The PDK used here is ASAP7 with modified .lib files: the timing, capacitance and power values were changed, while the .lef, .gds and wire RC files are unchanged. All results below are for the modified .lib, and differ from what the original PDK gives.

**src/rtl/key_pkg.sv**
```systemverilog
// ---------------------------------------------------------------------------
// key_pkg
// Shared definitions for the key_scan_ctrl debounce scheduler:
//   - key_fsm_e   : scheduler FSM states (IDLE, DEBOUNCE, COMMIT)
//   - KEY_CNT_W   : default debounce counter width
//   - KEY_CNT_MAX : default last counter value (20 ms at 50 MHz)
//   - rr_pick     : round-robin search over a request vector
// ---------------------------------------------------------------------------
package key_pkg;

    typedef enum logic [1:0] {
        IDLE     = 2'd0,
        DEBOUNCE = 2'd1,
        COMMIT   = 2'd2
    } key_fsm_e;

    localparam int unsigned KEY_MAX_NUM   = 16;
    localparam int unsigned KEY_MAX_IDX_W = 4;

    localparam int unsigned KEY_CNT_W     = 20;
    localparam logic [19:0] KEY_CNT_MAX   = 20'd999_999;

    // Returns the first set bit of req[num-1:0], searching upward from
    // last+1 and wrapping. Returns last when nothing is requested.
    function automatic int unsigned rr_pick(
        input logic [KEY_MAX_NUM-1:0] req,
        input int unsigned            last,
        input int unsigned            num
    );
        int unsigned idx;
        int unsigned pick;
        logic        found;
        pick  = last;
        found = 1'b0;
        for (int unsigned i = 1; i <= num; i++) begin
            idx = (last + i) % num;
            if (!found && req[idx[KEY_MAX_IDX_W-1:0]]) begin
                pick  = idx;
                found = 1'b1;
            end
        end
        return pick;
    endfunction

endpackage

```
**src/rtl/key_sync2.sv**
```systemverilog
// ---------------------------------------------------------------------------
// key_sync2
// WIDTH-bit two-flop synchronizer for raw key pins. Both stages reset to 1
// so that keys read as released until real samples have propagated.
// Ports:
//   clk    in   sampling clock
//   rst_n  in   asynchronous active-low reset
//   d      in   WIDTH asynchronous inputs
//   q      out  WIDTH synchronized outputs
// ---------------------------------------------------------------------------
module key_sync2 #(
    parameter int unsigned WIDTH = 4
) (
    input  logic             clk,
    input  logic             rst_n,
    input  logic [WIDTH-1:0] d,
    output logic [WIDTH-1:0] q
);

    logic [WIDTH-1:0] stage1_d, stage1_q;
    logic [WIDTH-1:0] stage2_d, stage2_q;

    always_comb begin
        stage1_d = d;
        stage2_d = stage1_q;
    end

    always_ff @(posedge clk or negedge rst_n) begin
        if (!rst_n) begin
            stage1_q <= '1;
            stage2_q <= '1;
        end else begin
            stage1_q <= stage1_d;
            stage2_q <= stage2_d;
        end
    end

    assign q = stage2_q;

endmodule

```
**src/rtl/key_scan_ctrl.sv**
```systemverilog
// ---------------------------------------------------------------------------
// key_scan_ctrl
// Debounce scheduler for KEY_NUM active-low keys sharing one debounce
// counter. A round-robin FSM grants the counter to a key whose synchronized
// level differs from its committed level; the new level is committed only
// after it has held for CNT_MAX+1 cycles.
//
// Optional feature macro: KEY_RELEASE_EN
//   defined   : adds key_release, a one-cycle pulse when a key is released
//   undefined : releases update key_state silently
//
// Ports:
//   sys_clk     in   system clock, rising edge
//   sys_rst_n   in   asynchronous active-low reset
//   key_in      in   raw key pins, 0 = pressed, asynchronous
//   key_flag    out  one-cycle press pulse per key (registered)
//   key_state   out  committed debounced level per key, 1 = released
//   busy        out  high while the counter is owned (DEBOUNCE or COMMIT)
//   active_idx  out  index of the key owning the counter
//   key_release out  one-cycle release pulse (KEY_RELEASE_EN only)
// ---------------------------------------------------------------------------
module key_scan_ctrl
    import key_pkg::*;
#(
    parameter  int unsigned      KEY_NUM = 4,
    parameter  int unsigned      CNT_W   = KEY_CNT_W,
    // Must be below 2**CNT_W; cnt never counts past this value.
    parameter  logic [CNT_W-1:0] CNT_MAX = CNT_W'(KEY_CNT_MAX),
    localparam int unsigned      IDX_W   = (KEY_NUM > 1) ? $clog2(KEY_NUM) : 1
) (
    input  logic               sys_clk,
    input  logic               sys_rst_n,
    input  logic [KEY_NUM-1:0] key_in,
    output logic [KEY_NUM-1:0] key_flag,
    output logic [KEY_NUM-1:0] key_state,
    output logic               busy,
    output logic [IDX_W-1:0]   active_idx
`ifdef KEY_RELEASE_EN
    ,
    output logic [KEY_NUM-1:0] key_release
`endif
);

    logic [KEY_NUM-1:0]     key_sync;
    logic [KEY_NUM-1:0]     mismatch;
    logic [KEY_MAX_NUM-1:0] req_ext;

    key_fsm_e               state_d, state_q;
    logic [CNT_W-1:0]       cnt_d, cnt_q;
    logic [IDX_W-1:0]       active_idx_d, active_idx_q;
    logic [IDX_W-1:0]       last_grant_d, last_grant_q;
    logic [KEY_NUM-1:0]     key_state_d, key_state_q;
    logic [KEY_NUM-1:0]     key_flag_d, key_flag_q;
`ifdef KEY_RELEASE_EN
    logic [KEY_NUM-1:0]     key_release_d, key_release_q;
`endif

    logic                   owner_steady;
    logic                   cnt_done;

    key_sync2 #(
        .WIDTH (KEY_NUM)
    ) u_sync (
        .clk   (sys_clk),
        .rst_n (sys_rst_n),
        .d     (key_in),
        .q     (key_sync)
    );

    assign mismatch = key_sync ^ key_state_q;

    always_comb begin
        req_ext                = '0;
        req_ext[KEY_NUM-1:0]   = mismatch;
    end

    // Owner's synchronized level matches its committed level: it bounced back.
    assign owner_steady = (key_sync[active_idx_q] == key_state_q[active_idx_q]);
    assign cnt_done     = (cnt_q == CNT_MAX);

    // ---------------- state register ----------------
    always_ff @(posedge sys_clk or negedge sys_rst_n) begin
        if (!sys_rst_n) begin
            state_q       <= IDLE;
            cnt_q         <= '0;
            active_idx_q  <= '0;
            last_grant_q  <= IDX_W'(KEY_NUM - 1);
            key_state_q   <= '1;
            key_flag_q    <= '0;
`ifdef KEY_RELEASE_EN
            key_release_q <= '0;
`endif
        end else begin
            state_q       <= state_d;
            cnt_q         <= cnt_d;
            active_idx_q  <= active_idx_d;
            last_grant_q  <= last_grant_d;
            key_state_q   <= key_state_d;
            key_flag_q    <= key_flag_d;
`ifdef KEY_RELEASE_EN
            key_release_q <= key_release_d;
`endif
        end
    end

    // ---------------- next-state logic ----------------
    always_comb begin
        state_d = state_q;
        unique case (state_q)
            IDLE: begin
                if (|mismatch) begin
                    state_d = DEBOUNCE;
                end
            end
            DEBOUNCE: begin
                if (owner_steady) begin
                    state_d = IDLE;
                end else if (cnt_done) begin
                    state_d = COMMIT;
                end
            end
            COMMIT: begin
                state_d = IDLE;
            end
            default: begin
                state_d = IDLE;
            end
        endcase
    end

    // ---------------- output / datapath logic ----------------
    // The press/release pulse is registered on the DEBOUNCE->COMMIT edge so
    // it is high exactly during the COMMIT cycle; key_state flips one edge
    // later, when leaving COMMIT.
    always_comb begin
        cnt_d         = cnt_q;
        active_idx_d  = active_idx_q;
        last_grant_d  = last_grant_q;
        key_state_d   = key_state_q;
        key_flag_d    = '0;
`ifdef KEY_RELEASE_EN
        key_release_d = '0;
`endif
        busy          = (state_q != IDLE);

        unique case (state_q)
            IDLE: begin
                if (|mismatch) begin
                    active_idx_d = IDX_W'(rr_pick(req_ext, 32'(last_grant_q), KEY_NUM));
                    cnt_d        = '0;
                end
            end
            DEBOUNCE: begin
                if (owner_steady) begin
                    last_grant_d = active_idx_q;
                    cnt_d        = '0;
                end else if (cnt_done) begin
                    // New level is the inverse of the committed one.
                    if (key_state_q[active_idx_q]) begin
                        key_flag_d[active_idx_q] = 1'b1;
                    end
`ifdef KEY_RELEASE_EN
                    else begin
                        key_release_d[active_idx_q] = 1'b1;
                    end
`endif
                end else begin
                    cnt_d = cnt_q + CNT_W'(1);
                end
            end
            COMMIT: begin
                key_state_d[active_idx_q] = ~key_state_q[active_idx_q];
                last_grant_d              = active_idx_q;
                cnt_d                     = '0;
            end
            default: begin
                cnt_d = '0;
            end
        endcase
    end

    assign key_flag    = key_flag_q;
    assign key_state   = key_state_q;
    assign active_idx  = active_idx_q;
`ifdef KEY_RELEASE_EN
    assign key_release = key_release_q;
`endif

endmodule

```
**config.mk**
```make
export PLATFORM = asap7
export DESIGN_NAME = key_scan_ctrl
export DESIGN_NICKNAME = d
export VERILOG_FILES = /design/src/rtl/key_pkg.sv /design/src/rtl/key_sync2.sv /design/src/rtl/key_scan_ctrl.sv
export SDC_FILE = /design/constraint.sdc
export NUM_CORES = 1
export LEC_CHECK = 0
export BC_NLDM_LIB_FILES = /design/modified/asap7sc7p5t_AO_RVT_FF_nldm_211120.lib /design/modified/asap7sc7p5t_INVBUF_RVT_FF_nldm_220122.lib /design/modified/asap7sc7p5t_OA_RVT_FF_nldm_211120.lib /design/modified/asap7sc7p5t_SIMPLE_RVT_FF_nldm_211120.lib /design/modified/asap7sc7p5t_SEQ_RVT_FF_nldm_220123.lib
export BUFFER_PORTS_ARGS = -buffer_cell BUFx2_ASAP7_75t_R
export CORE_ASPECT_RATIO = 1.25
export CORE_MARGIN = 1
export CORE_UTILIZATION = 45
export CORNER = BC
export CTS_CLUSTER_DIAMETER = 8
export DETAILED_ROUTE_END_ITERATION = 8
export GPL_ROUTABILITY_DRIVEN = 0
export GPL_TIMING_DRIVEN = 1
export PLACE_DENSITY_LB_ADDON = 0.05
export SKIP_CTS_REPAIR_TIMING = 1
export SYNTH_ARGS = -nofsm -noshare
export SYNTH_HDL_FRONTEND = slang
export SYNTH_SLANG_ARGS = --single-unit
```
**constraint.sdc**
```tcl
# times in ps, capacitances in fF
create_clock -name sys_clk -period 375 [get_ports sys_clk]
set_input_delay 56.25 -clock sys_clk [delete_from_list [all_inputs] [get_ports sys_clk]]
set_output_delay 56.25 -clock sys_clk [all_outputs]
set_load 3 [all_outputs]
```
**asap7_excerpts/config.mk**
```make
# Excerpt of asap7/config.mk
# The design's config.mk overrides what is set with ?=.
export DONT_USE_CELLS          = *x1p*_ASAP7* *xp*_ASAP7*
export DONT_USE_CELLS          += SDF* ICG*
export IO_PLACER_H             ?= M4
export IO_PLACER_V             ?= M5
export MIN_ROUTING_LAYER       ?= M2
export MIN_CLK_ROUTING_LAYER   ?= M4
export MAX_ROUTING_LAYER       ?= M7
```
**asap7_excerpts/tech.lef**
```lef
# Excerpt of asap7/lef/asap7_tech_1x_201209.lef
LAYER M2
  TYPE ROUTING ;
  DIRECTION HORIZONTAL ;
  WIDTH 0.018 ;
  PITCH 0.045 0.036 ;
END M2
LAYER M3
  TYPE ROUTING ;
  DIRECTION VERTICAL ;
  PITCH 0.036 ;
  WIDTH 0.018 ;
END M3
LAYER M4
  TYPE ROUTING ;
  DIRECTION HORIZONTAL ;
  PITCH 0.048 ;
  WIDTH 0.024 ;
END M4
LAYER M5
  TYPE ROUTING ;
  DIRECTION VERTICAL ;
  PITCH 0.048 ;
  WIDTH 0.024 ;
END M5
LAYER M6
  TYPE ROUTING ;
  DIRECTION HORIZONTAL ;
  PITCH 0.064 ;
  WIDTH 0.032 ;
END M6
LAYER M7
  TYPE ROUTING ;
  DIRECTION VERTICAL ;
  PITCH 0.064 ;
  WIDTH 0.032 ;
  TYPE ROUTING ;
  DIRECTION VERTICAL ;
END M7
# Excerpt of asap7/lef/asap7sc7p5t_28_R_1x_220121a.lef
SITE asap7sc7p5t
  CLASS CORE ;
  SIZE 0.054 BY 0.270 ;
END asap7sc7p5t
```
**asap7_excerpts/setRC.tcl**
```tcl
# Excerpt of asap7/setRC.tcl
# Resistance in kohm and capacitance in fF, per um of wire. Final timing uses extracted values instead.
set_layer_rc -layer M2 -resistance 4.62311E-02 -capacitance 1.84542E-01
set_layer_rc -layer M3 -resistance 3.63251E-02 -capacitance 1.53955E-01
set_layer_rc -layer M4 -resistance 2.03083E-02 -capacitance 1.89434E-01
set_layer_rc -layer M5 -resistance 1.93005E-02 -capacitance 1.71593E-01
set_layer_rc -layer M6 -resistance 1.18619E-02 -capacitance 1.76146E-01
set_layer_rc -layer M7 -resistance 1.25311E-02 -capacitance 1.47030E-01
set_wire_rc -signal -resistance 3.23151E-02 -capacitance 1.73323E-01
set_wire_rc -clock -resistance 5.13971E-02 -capacitance 1.44549E-01
```
**asap7_excerpts/modified/cells.lib**
```liberty
/* modified .lib: these are not the original PDK's values */
/* An excerpt, not the whole library; the values are the modified ones that the flow read. Cells:
   for some kinds of gate, the type with the most total area after synthesis (run 1). It also covers
   part of the worst setup path after synthesis (run 1). Delay tables are given for some arcs of
   that path, cut to the rows and columns near its slews and loads. Further tables are examples,
   with their first few index points only. Units and nominal conditions, the same in each file, are
   given once. Other cells, attributes and tables are omitted. */
/* /design/modified/asap7sc7p5t_AO_RVT_FF_nldm_211120.lib (modified) */
library (asap7sc7p5t_AO_RVT_FF_nldm_211120) {
  delay_model : table_lookup;
  capacitive_load_unit (1,ff);
  leakage_power_unit : "1pW";
  time_unit : "1ps";
  voltage_unit : "1V";
  nom_voltage : 0.77;
  lu_table_template (delay_template_7x7_x1) {
    variable_1 : input_net_transition;
    variable_2 : total_output_net_capacitance;
  }
  cell (AO21x1_ASAP7_75t_R) {
    area : 0.08748;
    leakage_power () {
      value : 82.0151;
    }
    pin (Y) {
      direction : output;
      function : "(A1 * A2) + (B)";
      max_capacitance : 46.08;
      timing () {
        related_pin : "A1";
        timing_sense : positive_unate;
        timing_type : combinational;
        cell_rise (delay_template_7x7_x1) {
          index_1 ("5, 10");
          index_2 ("0.72, 1.44, 2.88");
          values ( \
            "12.4286, 14.7214, 18.8281", \
            "13.3135, 15.6101, 19.7114" \
          );
        }
      }
    }
    pin (A1) {
      direction : input;
      capacitance : 0.638608;
    }
    pin (A2) {
      direction : input;
      capacitance : 0.653198;
    }
    pin (B) {
      direction : input;
      capacitance : 0.653497;
    }
  }
}
/* /design/modified/asap7sc7p5t_INVBUF_RVT_FF_nldm_220122.lib (modified) */
library (asap7sc7p5t_INVBUF_RVT_FF_nldm_211120) {
  lu_table_template (delay_template_7x7_x1) {
    variable_1 : input_net_transition;
    variable_2 : total_output_net_capacitance;
  }
  power_lut_template (power_template_7x7_x1) {
    variable_1 : input_transition_time;
    variable_2 : total_output_net_capacitance;
  }
  cell (BUFx2_ASAP7_75t_R) {
    area : 0.0729;
    leakage_power () {
      value : 73.062;
    }
    pin (Y) {
      direction : output;
      function : "A";
      max_capacitance : 92.16;
    }
    pin (A) {
      direction : input;
      capacitance : 0.496256;
    }
  }
  cell (BUFx6f_ASAP7_75t_R) {
    area : 0.1458;
    pin (Y) {
      direction : output;
      function : "A";
      max_capacitance : 184.32;
      timing () {
        related_pin : "A";
        timing_sense : positive_unate;
        timing_type : combinational;
        cell_fall (delay_template_7x7_x1) {
          index_1 ("10, 20, 40, 80");
          index_2 ("2.88, 5.76");
          values ( \
            "20.8496, 23.3752", \
            "25.6473, 28.2121", \
            "32.5333, 35.2404", \
            "42.1922, 45.1359" \
          );
        }
      }
    }
    pin (A) {
      direction : input;
      capacitance : 1.14652;
    }
  }
  cell (INVx1_ASAP7_75t_R) {
    area : 0.04374;
    leakage_power () {
      value : 20.222;
    }
    pin (Y) {
      direction : output;
      function : "!A";
      max_capacitance : 46.08;
      timing () {
        related_pin : "A";
        timing_sense : negative_unate;
        timing_type : combinational;
        cell_rise (delay_template_7x7_x1) {
          index_1 ("5, 10, 20");
          index_2 ("0.72, 1.44");
          values ( \
            "4.89066, 6.75026", \
            "6.28242, 8.33379", \
            "8.25202, 10.9769" \
          );
        }
      }
      internal_power () {
        related_pin : "A";
        rise_power (power_template_7x7_x1) {
          index_1 ("5, 10, 20");
          index_2 ("0.72, 1.44");
          values ( \
            "0.234171, 0.241175", \
            "0.225467, 0.229682", \
            "0.228507, 0.230154" \
          );
        }
      }
    }
    pin (A) {
      direction : input;
      capacitance : 0.779436;
    }
  }
}
/* /design/modified/asap7sc7p5t_OA_RVT_FF_nldm_211120.lib (modified) */
library (asap7sc7p5t_OA_RVT_FF_nldm_211120) {
  lu_table_template (delay_template_7x7_x1) {
    variable_1 : input_net_transition;
    variable_2 : total_output_net_capacitance;
  }
  cell (OAI21x1_ASAP7_75t_R) {
    area : 0.11664;
    leakage_power () {
      value : 42.1243;
    }
    pin (Y) {
      direction : output;
      function : "(!A1 * !A2) + (!B)";
      max_capacitance : 46.08;
      timing () {
        related_pin : "A1";
        timing_sense : negative_unate;
        timing_type : combinational;
        cell_rise (delay_template_7x7_x1) {
          index_1 ("5, 10");
          index_2 ("0.72, 1.44");
          values ( \
            "8.99644, 11.2572", \
            "10.7728, 12.9982" \
          );
        }
      }
    }
    pin (A1) {
      direction : input;
      capacitance : 1.0905;
    }
    pin (A2) {
      direction : input;
      capacitance : 0.94945;
    }
    pin (B) {
      direction : input;
      capacitance : 1.21342;
    }
  }
}
/* /design/modified/asap7sc7p5t_SIMPLE_RVT_FF_nldm_211120.lib (modified) */
library (asap7sc7p5t_SIMPLE_RVT_FF_nldm_250407) {
  lu_table_template (delay_template_7x7) {
    variable_1 : input_net_transition;
    variable_2 : total_output_net_capacitance;
  }
  power_lut_template (power_template_7x7) {
    variable_1 : input_transition_time;
    variable_2 : total_output_net_capacitance;
  }
  cell (AND3x1_ASAP7_75t_R) {
    area : 0.08748;
    cell_leakage_power : 59.9685;
    leakage_power () {
      value : 59.9685;
    }
    pin (Y) {
      direction : output;
      function : "(A * B * C)";
      max_capacitance : 46.08;
    }
    pin (A) {
      direction : input;
      capacitance : 0.627189;
    }
    pin (B) {
      direction : input;
      capacitance : 0.587949;
    }
    pin (C) {
      direction : input;
      capacitance : 0.6196;
    }
  }
  cell (AND3x2_ASAP7_75t_R) {
    area : 0.10206;
    pin (Y) {
      direction : output;
      function : "(A * B * C)";
      max_capacitance : 92.16;
      timing () {
        related_pin : "B";
        timing_sense : positive_unate;
        timing_type : combinational;
        cell_rise (delay_template_7x7) {
          index_1 ("10, 20, 40");
          index_2 ("1.44, 2.88, 5.76");
          values ( \
            "22.7488, 25.854, 31.0015", \
            "24.8699, 27.9746, 33.1108", \
            "28.3836, 31.5488, 36.7856" \
          );
        }
      }
    }
    pin (A) {
      direction : input;
      capacitance : 0.627961;
    }
    pin (B) {
      direction : input;
      capacitance : 0.587842;
    }
    pin (C) {
      direction : input;
      capacitance : 0.619697;
    }
  }
  cell (NAND2x1_ASAP7_75t_R) {
    area : 0.08748;
    cell_leakage_power : 67.181;
    leakage_power () {
      value : 67.181;
    }
    pin (Y) {
      direction : output;
      function : "(!A) + (!B)";
      max_capacitance : 46.08;
      timing () {
        related_pin : "A";
        timing_sense : negative_unate;
        timing_type : combinational;
        cell_rise (delay_template_7x7) {
          index_1 ("10, 20, 40");
          index_2 ("0.72, 1.44");
          values ( \
            "12.7758, 15.5152", \
            "16.7202, 19.9796", \
            "22.4298, 26.6187" \
          );
        }
      }
    }
    pin (A) {
      direction : input;
      capacitance : 1.11135;
    }
    pin (B) {
      direction : input;
      capacitance : 1.11297;
    }
  }
  cell (NOR3x1_ASAP7_75t_R) {
    area : 0.16038;
    cell_leakage_power : 36.365;
    leakage_power () {
      value : 36.365;
    }
    pin (Y) {
      direction : output;
      function : "(!A * !B * !C)";
      max_capacitance : 46.08;
      timing () {
        related_pin : "A";
        timing_sense : negative_unate;
        timing_type : combinational;
        cell_rise (delay_template_7x7) {
          index_1 ("5, 10");
          index_2 ("0.72, 1.44, 2.88");
          values ( \
            "9.16874, 11.9897, 17.4129", \
            "11.0309, 13.8897, 19.3281" \
          );
        }
      }
    }
    pin (A) {
      direction : input;
      capacitance : 1.16254;
    }
    pin (B) {
      direction : input;
      capacitance : 1.13116;
    }
    pin (C) {
      direction : input;
      capacitance : 1.09933;
    }
  }
  cell (OR4x1_ASAP7_75t_R) {
    area : 0.10206;
    cell_leakage_power : 65.5585;
    leakage_power () {
      value : 65.5585;
    }
    pin (Y) {
      direction : output;
      function : "(A) + (B) + (C) + (D)";
      max_capacitance : 46.08;
    }
    pin (A) {
      direction : input;
      capacitance : 0.610945;
    }
    pin (B) {
      direction : input;
      capacitance : 0.57069;
    }
    pin (C) {
      direction : input;
      capacitance : 0.569471;
    }
    pin (D) {
      direction : input;
      capacitance : 0.586312;
    }
  }
  cell (OR5x1_ASAP7_75t_R) {
    area : 0.11664;
    pin (Y) {
      direction : output;
      function : "(A) + (B) + (C) + (D) + (E)";
      max_capacitance : 46.08;
      timing () {
        related_pin : "E";
        timing_sense : positive_unate;
        timing_type : combinational;
        cell_fall (delay_template_7x7) {
          index_1 ("5, 10, 20, 40");
          index_2 ("0.72, 1.44");
          values ( \
            "38.125, 41.9669", \
            "39.1361, 42.9684", \
            "40.8959, 44.7313", \
            "43.773, 47.6262" \
          );
        }
      }
    }
    pin (A) {
      direction : input;
      capacitance : 0.527626;
    }
    pin (B) {
      direction : input;
      capacitance : 0.485905;
    }
    pin (C) {
      direction : input;
      capacitance : 0.484041;
    }
    pin (D) {
      direction : input;
      capacitance : 0.484418;
    }
    pin (E) {
      direction : input;
      capacitance : 0.522334;
    }
  }
  cell (TIEHIx1_ASAP7_75t_R) {
    area : 0.04374;
    cell_leakage_power : 0.683228;
    leakage_power () {
      value : 0.683228;
    }
    pin (H) {
      direction : output;
      function : "1";
    }
  }
  cell (XNOR2x2_ASAP7_75t_R) {
    area : 0.16038;
    cell_leakage_power : 115.774;
    leakage_power () {
      value : 115.774;
    }
    pin (Y) {
      direction : output;
      function : "(A * B) + (!A * !B)";
      max_capacitance : 92.16;
      timing () {
        related_pin : "A";
        timing_sense : non_unate;
        timing_type : combinational;
        cell_rise (delay_template_7x7) {
          index_1 ("5, 10");
          index_2 ("1.44, 2.88");
          values ( \
            "27.1632, 30.1335", \
            "28.6768, 31.6542" \
          );
        }
      }
      internal_power () {
        related_pin : "B";
        rise_power (power_template_7x7) {
          index_1 ("5, 10, 20");
          index_2 ("1.44, 2.88");
          values ( \
            "1.90908, 1.93921", \
            "1.89084, 1.91916", \
            "1.87978, 1.90868" \
          );
        }
      }
    }
    pin (A) {
      direction : input;
      capacitance : 1.13635;
    }
    pin (B) {
      direction : input;
      capacitance : 1.06506;
    }
  }
}
/* /design/modified/asap7sc7p5t_SEQ_RVT_FF_nldm_220123.lib (modified) */
library (asap7sc7p5t_SEQ_RVT_FF_nldm_220123) {
  lu_table_template (delay_template_7x7) {
    variable_1 : input_net_transition;
    variable_2 : total_output_net_capacitance;
  }
  power_lut_template (passive_power_template_7x1) {
    variable_1 : input_transition_time;
  }
  cell (DFFASRHQNx1_ASAP7_75t_R) {
    area : 0.37908;
    leakage_power () {
      value : 120.123;
    }
    pin (QN) {
      direction : output;
      function : "IQN";
      max_capacitance : 46.08;
      timing () {
        related_pin : "CLK";
        timing_sense : non_unate;
        timing_type : rising_edge;
        cell_fall (delay_template_7x7) {
          index_1 ("5, 10");
          index_2 ("0.72, 1.44");
          values ( \
            "54.0532, 59.8522", \
            "56.3208, 62.1273" \
          );
        }
      }
    }
    pin (CLK) {
      direction : input;
      capacitance : 0.422648;
      internal_power () {
        when : "(!D * !RESETN * !SETN * !QN)";
        rise_power (passive_power_template_7x1) {
          index_1 ("5, 10");
          values ( \
            "0.6021, 0.593388" \
          );
        }
      }
    }
    pin (D) {
      direction : input;
      capacitance : 0.52368;
    }
    pin (RESETN) {
      direction : input;
      capacitance : 0.674444;
    }
    pin (SETN) {
      direction : input;
      capacitance : 0.978146;
    }
    ff (IQN,IQNN) {
      clear : "!SETN";
      clocked_on : "CLK";
      next_state : "!D";
      preset : "!RESETN";
    }
  }
}
```
(results with the modified .lib)
* The excerpt's cells in the synthesized netlist (run 1)
** Cells by type
- DFFASRHQNx1 :: number 42, area of all instances 15.921 µm²
- XNOR2x2 :: number 11, area of all instances 1.764 µm²
- INVx1 :: number 39, area of all instances 1.706 µm²
- AND3x1 :: number 19, area of all instances 1.662 µm²
- NAND2x1 :: number 15, area of all instances 1.312 µm²
- AO21x1 :: number 14, area of all instances 1.225 µm²
- OR4x1 :: number 10, area of all instances 1.021 µm²
- BUFx2 :: number 11, area of all instances 0.802 µm²
- NOR3x1 :: number 4, area of all instances 0.642 µm²
- OAI21x1 :: number 5, area of all instances 0.583 µm²
- AND3x2 :: number 5, area of all instances 0.510 µm²
- OR5x1 :: number 3, area of all instances 0.350 µm²
- BUFx6f :: number 1, area of all instances 0.146 µm²
- TIEHIx1 :: number 1, area of all instances 0.044 µm²
- other types (19) :: number 73, area of all instances 8.748 µm²
- all cells :: number 253, area of all instances 36.435 µm²

* Slew, load and delay along the worst setup path after synthesis (run 1)
Ideal clock, no wire load.
** Start of the path
- Path kind :: reg-to-reg
- Clock arrival at the launching flip-flop :: 0.0 ps
** Arc by arc
- DFFASRHQNx1 :: pins CLK->QN, transitions rise->fall, input transition 0.0 ps, load 1.14 fF, arc delay 55.2 ps
- BUFx6f :: pins A->Y, transitions fall->fall, input transition 25.3 ps, load 4.89 fF, arc delay 29.3 ps
- OR4x1 :: pins C->Y, transitions fall->fall, input transition 12.7 ps, load 0.52 fF, arc delay 31.0 ps
- OR5x1 :: pins E->Y, transitions fall->fall, input transition 11.5 ps, load 0.57 fF, arc delay 38.6 ps
- OR4x1 :: pins B->Y, transitions fall->fall, input transition 13.2 ps, load 1.16 fF, arc delay 32.8 ps
- OR4x2 :: pins D->Y, transitions fall->fall, input transition 15.0 ps, load 3.52 fF, arc delay 45.5 ps
- BUFx12f :: pins A->Y, transitions fall->fall, input transition 21.3 ps, load 9.16 fF, arc delay 28.4 ps
- NAND2x1 :: pins A->Y, transitions fall->rise, input transition 13.4 ps, load 0.59 fF, arc delay 13.6 ps
- AND3x2 :: pins B->Y, transitions rise->rise, input transition 15.5 ps, load 0.52 fF, arc delay 21.9 ps
** At the end point
- Arrival :: 296.3 ps
- Required time :: 353.1 ps
- Setup slack :: 56.9 ps

(results with the modified .lib)
==> results of run 1 <==
==> state kept, by name (all words and copies together) (netlist names) <==
register	flops
u_sync.stage1_q	4
u_sync.q	4
active_idx	2
key_state	4
cnt_q	20
last_grant_q	2
state_q	2
key_flag	4
==> power breakdown <==
| group | switching, mW | internal, mW |
|---|---|---|
| registers | 0.0205 | 0.243 |
| logic | 0.149 | 0.116 |
| clock network | 0.0533 | 0.0619 |
==> worst max path at each step <==
stage,endpoint,start,slack (ps),cells past startpoint
after floorplan,cnt_q[4]$_DFFE_PN0P_,cnt_q[4]$_DFFE_PN0P_,57,8
final,cnt_q[3]$_DFFE_PN0P_,cnt_q[16]$_DFFE_PN0P_,51,6
after detailed placement,cnt_q[2]$_DFFE_PN0P_,cnt_q[5]$_DFFE_PN0P_,59,6
after global placement,cnt_q[16]$_DFFE_PN0P_,cnt_q[7]$_DFFE_PN0P_,62,6
after global routing,cnt_q[3]$_DFFE_PN0P_,cnt_q[5]$_DFFE_PN0P_,43,6
after CTS,cnt_q[16]$_DFFE_PN0P_,cnt_q[7]$_DFFE_PN0P_,52,6
==> cell usage in the layout, fill, tap and decap left out, types with 3 or more instances in the layout <==
master       instances
DFFASRHQNx1         42
TIEHIx1             42
INVx1               39
BUFx2               29
AND3x1              19
AND2x2              17
NAND2x1             15
AO21x1              14
XNOR2x2             11
OR4x1               10
AND4x1               8
OR3x1                7
AOI211x1             5
OAI21x1              5
AOI21x1              5
AND3x2               5
NOR3x1               4
AO211x2              4
OA211x2              4
XOR2x2               4
OR2x2                4
OR5x1                3
OA21x2               3
BUFx3                3
==> per-layer routing <==
metal,global-route usage,up-vias,part of all wire,routed length (microns)
M7,0,-,0,0
M6,0,0,0,0
M5,0.0197,0,0.023,14
M4,0.0167,14,0.054,32
M3,0.128,84,0.51,307
M2,0.143,1358,0.41,243
M1,-,934,-,-
==> worst register-to-register path, stage by stage, from the launching register on <==
cell and delay (ps):
DFFASRHQNx1 85, OR4x1 38, OR5x1 39, OR4x1 34, OR4x2 61, NAND2x1 26, AND3x2 24
==> cell type report <==
class / instances / area [sq um] / area share
sequential: 42 / 15.9 / 0.380
tap: 72 / 2.10 / 0.0501
timing repair buffer: 27 / 2.01 / 0.0480
clock inverter: 2 / 0.117 / 0.00278
multi-input combinational: 157 / 17.4 / 0.416
clock buffer: 6 / 0.802 / 0.0191
tie: 42 / 1.84 / 0.0438
inverter: 39 / 1.71 / 0.0407
==> cells by family (layout without fill, tap and decap cells) <==
family / count (synthesis) / after routing
AND/OR/NAND/NOR: 98 / 98
XOR/XNOR: 15 / 15
other: 1 / 42
buffers and inverters: 53 / 74
flip-flops: 42 / 42
AO/OA/AOI/OAI: 44 / 44
==> per-stage QoR <==
step,instance area [sq um],util
4_1_cts,41.3,0.532
3_3_place_gp,40.4,0.520
5_1_grt,41.9,0.540
2_1_floorplan,38.2,-
3_5_place_dp,40.4,0.520
6_report,41.9,0.540
==> flow_summary_export.csv, run 1 <==
group,metric,value,unit
outcome,status,"completed",
die,row_count,36,
timing,relSlewSlack,0.362,
timing,worst_slack,50.7,ps
route,postRouteAntennaNets,0,
synthesis,synth_comb_area_leader,"simple AND/OR/NAND/NOR gates",
pwr,p_per_area,15400,mW/mm^2
timing,grt_setup_unrepaired,"no",
synthesis,avgSynthCellArea,0.144,sq um
die,dieArea,121,sq um
die,io_pins,17,
critical_path,rrSetupSlack,51,ps
cts,cts_buffers,5,
synthesis,synth_ff_type,"DFFASRHQNx1",
critical_path,cp_slowest_stage_delay,85,ps
global_routing,gr-total-overflow,0,
min_path,worst_hold_path_type,"in2async",
global_routing,grt_max_degree,43,
timing,fin_crit_sh,0.865,
critical_path,reg2reg_to,"cnt_q[3]$_DFFE_PN0P_",
timing,period_needed,324,ps
pwr,finalPower,0.644,mW
timing,worst_pin_slew,204,ps
critical_path,crit_top_cell,"OR4x1",
route,vias,2390,
die,start_util,0.469,
cts,clock_sinks,42,
critical_path,critPathLaunchType,"flop",
timing,hold_slack,20.8,ps
timing,hold_viol,0,
global_routing,grt_pass1_vias,2141,
critical_path,critPathTopFamily,"simple AND/OR/NAND/NOR gates",
route,drc_errors,0,
synthesis,yosys-top-cells-area,"DFFASRHQNx1 44%, XNOR2x2 4.8%, INVx1 4.7%",
synthesis,synthAdderAreaFrac,0,
timing,slew_violations,0,
synthesis,synth_cell_types,33,
final_layout,drive_gt1_frac,0.289,
global_routing,grt_first_pass_wirelength,999,microns
critical_path,reg2reg_depth,6,
place,dpl.hpwl,437,microns
synthesis,synth_compound_gate_area_share,0.154,
pwr,ir_drop,3.54,mV
synthesis,syn_inst,253,
route,first_pass_iters,3,
cts,h-tree-depth,2,
die,die_x,10.0,microns
die,fp.coreArea,77.7,sq um
final_layout,num_antenna_cells,0,
timing,finalSetupViolations,0,
die,die_y,12.1,microns
timing,fmax,3.08,GHz
route,drt_iter0_markers,48,
place,dpl.cell_count,371,
critical_path,cp_num_buf_inv,0,
critical_path,crit_fanout,12,
place,place_ws,59.0,ps
route,wl,598,microns
flow_run,maxCapViolations,0,
critical_path,path_cells,"OR4x1 -> OR5x1 -> OR4x1 -> OR4x2 -> NAND2x1 -> AND3x2",
global_routing,grt_usage,0.0631,
cts,root_buffer,"BUFx2",
timing,finClkSkew,5.86,ps
final_layout,layout.cells.non_filler,387,
critical_path,slowest_stage,"DFFASRHQNx1",
critical_path,cp-end-kind,"flop",
route,wl_per_cell,1.55,microns
synthesis,yosys-top-cells-count,"42 x DFFASRHQNx1, 39 x INVx1, 19 x AND3x1, 17 x AND2x2, 15 x NAND2x1",
route,vias_per_cell,6.18,
critical_path,arrival,369,ps
pwr,cellLeakagePower,15.7,nW
cts,clk_pin_slew_worst_paths,44,ps
cts,cts_tree,"built",
synthesis,synth-simple-area-share,0.258,
cts,clkLatencyLatePin,63,ps
synthesis,ys_seq_area_frac,0.437,
synthesis,synth_async_sr_flop_share,1.00,
synthesis,synth.top_cell.area_share,0.437,
synthesis,synth-seq-cells,42,
final_layout,layout.nets,320,
critical_path,r2r_start,"cnt_q[16]$_DFFE_PN0P_",
synthesis,synth_xor_area_frac,0.0660,
synthesis,yosys_warnings,1,
place,portBuffers,16,
synthesis,synth_area,36.4,sq um
timing,fin_tns_setup,0,ps
cts,cts_buffer_depth,2,
synthesis,yosysMostFrequentCell,"DFFASRHQNx1",
final_layout,fillers,442,
final_layout,synthToLayoutAreaGrowth,15.1,%
critical_path,cp_data_required_time,420,ps
critical_path,critical_path_class,"reg2reg",
synthesis,synth_top_cell_by_area,"DFFASRHQNx1",
Note: power is estimated with default switching activity, not from simulation.
==> run 2, diff against run 1 <==
--- a/config.mk
+++ b/config.mk
@@ -17,6 +17,7 @@
 export GPL_TIMING_DRIVEN = 1
 export PLACE_DENSITY_LB_ADDON = 0.05
 export SKIP_CTS_REPAIR_TIMING = 1
+export SLEW_MARGIN = 10
 export SYNTH_ARGS = -nofsm -noshare
 export SYNTH_HDL_FRONTEND = slang
 export SYNTH_SLANG_ARGS = --single-unit
==> constraint.sdc (replaced) <==
# times in ps, capacitances in fF
create_clock -name sys_clk -period 310 [get_ports sys_clk]
set_input_delay 46.5 -clock sys_clk [delete_from_list [all_inputs] [get_ports sys_clk]]
set_output_delay 46.5 -clock sys_clk [all_outputs]
set_load 3 [all_outputs]
(results with the modified .lib)
==> flow_summary_export.csv, run 2 (synthesized netlist as in run 1, its figures left out) <==
group,metric,value,unit
cts,clock_sinks,42,
place,portBuffers,16,
die,dieArea,121,sq um
cts,cts_buffer_depth,2,
cts,clk_pin_slew_worst_paths,43,ps
cts,clkLatencyLatePin,62,ps
critical_path,r2r_start,"cnt_q[16]$_DFFE_PN0P_",
critical_path,cp_num_buf_inv,0,
global_routing,grt_use_m3,0.142,
min_path,worst_hold_path_type,"in2reg",
die,die_x,10.0,microns
final_layout,fillers,451,
critical_path,critPathTopFamily,"simple AND/OR/NAND/NOR gates",
timing,hold_viol,0,
flow_run,maxCapViolations,0,
global_routing,grt_max_degree,31,
route,vias,2499,
die,start_util,0.469,
final_layout,largest_register_ffs,20,
global_routing,grt_pass1_vias,2312,
timing,period_needed,301,ps
timing,finClkSkew,5.25,ps
global_routing,gr-total-overflow,0,
critical_path,cp-end-kind,"flop",
final_layout,utilization,0.568,
global_routing,use_m2,0.148,
timing,fin_crit_sh,0.970,
timing,grt_setup_unrepaired,"yes",
route,drc_errors,0,
critical_path,rrSetupSlack,9,ps
critical_path,reg2reg_to,"cnt_q[1]$_DFFE_PN0P_",
die,row_count,36,
timing,worst_pin_slew,149,ps
global_routing,grt-busiest-layer,"M2",
final_layout,largest-register,"cnt_q",
critical_path,slowest_stage,"DFFASRHQNx1",
global_routing,grt_first_pass_wirelength,1060,microns
die,fp.coreArea,77.7,sq um
route,wl,637,microns
timing,hold_slack,14.5,ps
critical_path,crit_fanout,6,
min_path,hold_path.startpoint,"key_in[1]",
route,drt_iter0_markers,34,
outcome,status,"completed",
route,vias_per_cell,6.08,
route,postRouteAntennaNets,0,
die,io_pins,17,
final_layout,num_antenna_cells,0,
min_path,min_path_cells,3,
critical_path,cp_slowest_stage_delay,72,ps
final_layout,drive_gt1_frac,0.351,
cts,cts_tree,"built",
min_path,min_to,"u_sync.stage1_q[1]$_DFF_PN1_",
cts,h-tree-depth,2,
global_routing,grt_usage,0.0676,
timing,relSlewSlack,0.533,
timing,finalSetupViolations,0,
critical_path,reg2reg_depth,6,
critical_path,arrival,349,ps
final_layout,final_cell_mix,"42 x DFFASRHQNx1, 42 x TIEHIx1, 39 x INVx1, 30 x BUFx2, 23 x BUFx3",
global_routing,grt.m4_usage,0.0160,
pwr,finalPower,0.755,mW
final_layout,layout.nets,344,
critical_path,critical_path_depth,6,
pwr,cellLeakagePower,18.5,nW
critical_path,crit_top_cell,"OR4x1",
die,die_y,12.1,microns
pwr,p_per_area,17100,mW/mm^2
place,dpl.hpwl,482,microns
route,wl_per_cell,1.55,microns
critical_path,critPathLaunchType,"flop",
critical_path,path_cells,"OR4x1 -> OR5x1 -> OR4x1 -> OR4x2 -> NAND2x2 -> AND3x2",
cts,root_buffer,"BUFx2",
timing,slew_violations,0,
final_layout,synthToLayoutAreaGrowth,21.0,%
timing,fmax,3.33,GHz
route,first_pass_iters,3,
pwr,ir_drop,4.49,mV
timing,fin_tns_setup,0,ps
critical_path,critical_path_class,"reg2reg",
critical_path,cp_data_required_time,358,ps
cts,cts_buffers,5,
run 2: cell types whose count changed in the layout (fill, tap and decap cells not counted), sizes merged:
cell / change
BUF: +22
INV: +1
OR4: +1
run 2: worst max path at each step:
stage / startpoint / to / slack, ps
5_1_grt: cnt_q[16]$_DFFE_PN0P_ / cnt_q[1]$_DFFE_PN0P_ / -0.2
4_1_cts: cnt_q[16]$_DFFE_PN0P_ / cnt_q[5]$_DFFE_PN0P_ / 1
2_1_floorplan: cnt_q[4]$_DFFE_PN0P_ / cnt_q[4]$_DFFE_PN0P_ / -1
3_5_place_dp: cnt_q[16]$_DFFE_PN0P_ / cnt_q[5]$_DFFE_PN0P_ / 9
6_report: cnt_q[16]$_DFFE_PN0P_ / cnt_q[1]$_DFFE_PN0P_ / 9
3_3_place_gp: cnt_q[16]$_DFFE_PN0P_ / cnt_q[1]$_DFFE_PN0P_ / 14
run 2: metrics by stage:
step | worst slack [ps] | cells | area, sq um
detailed placement | 8.97 | 392 | 42.7
finish | 9.43 | 411 | 44.1
global route | -0.171 | 411 | 44.1
floorplan | -1.05 | 294 | 38.5
CTS | 1.25 | 400 | 43.2
global placement | 13.8 | 392 | 42.7
run 2: tightest hold or removal path: stages:
cell and delay, ps:
BUFx2 16, BUFx2 20, BUFx2 20
run 2: metal layers:
layer / wire length [microns] / vias up / part of all wire
M7: 0 / - / 0
M6: 0 / 0 / 0
M5: 18 / 0 / 0.028
M4: 34 / 15 / 0.053
M3: 342 / 97 / 0.54
M2: 240 / 1402 / 0.38
M1: - / 985 / -
run 2: final cells by class:
| type | count | area (sq um) | area share |
|---|---|---|---|
| Timing Repair Buffer | 50 | 4.13 | 0.0936 |
| Sequential cell | 42 | 15.9 | 0.361 |
| Tap cell | 72 | 2.10 | 0.0476 |
| Clock buffer | 5 | 0.365 | 0.00827 |
| Clock inverter | 3 | 0.204 | 0.00463 |
| Multi-Input combinational cell | 158 | 17.8 | 0.404 |
| Tie cell | 42 | 1.84 | 0.0417 |
| Inverter | 39 | 1.71 | 0.0387 |
run 2: power by group:
part | leakage [nW] | total (mW) | internal [mW] | switching, mW
combinational | 15.4 | 0.343 | 0.154 | 0.188
clock | 0.264 | 0.0958 | 0.0320 | 0.0638
sequential | 2.81 | 0.317 | 0.294 | 0.0228
total | 18.5 | 0.755 | 0.480 | 0.275
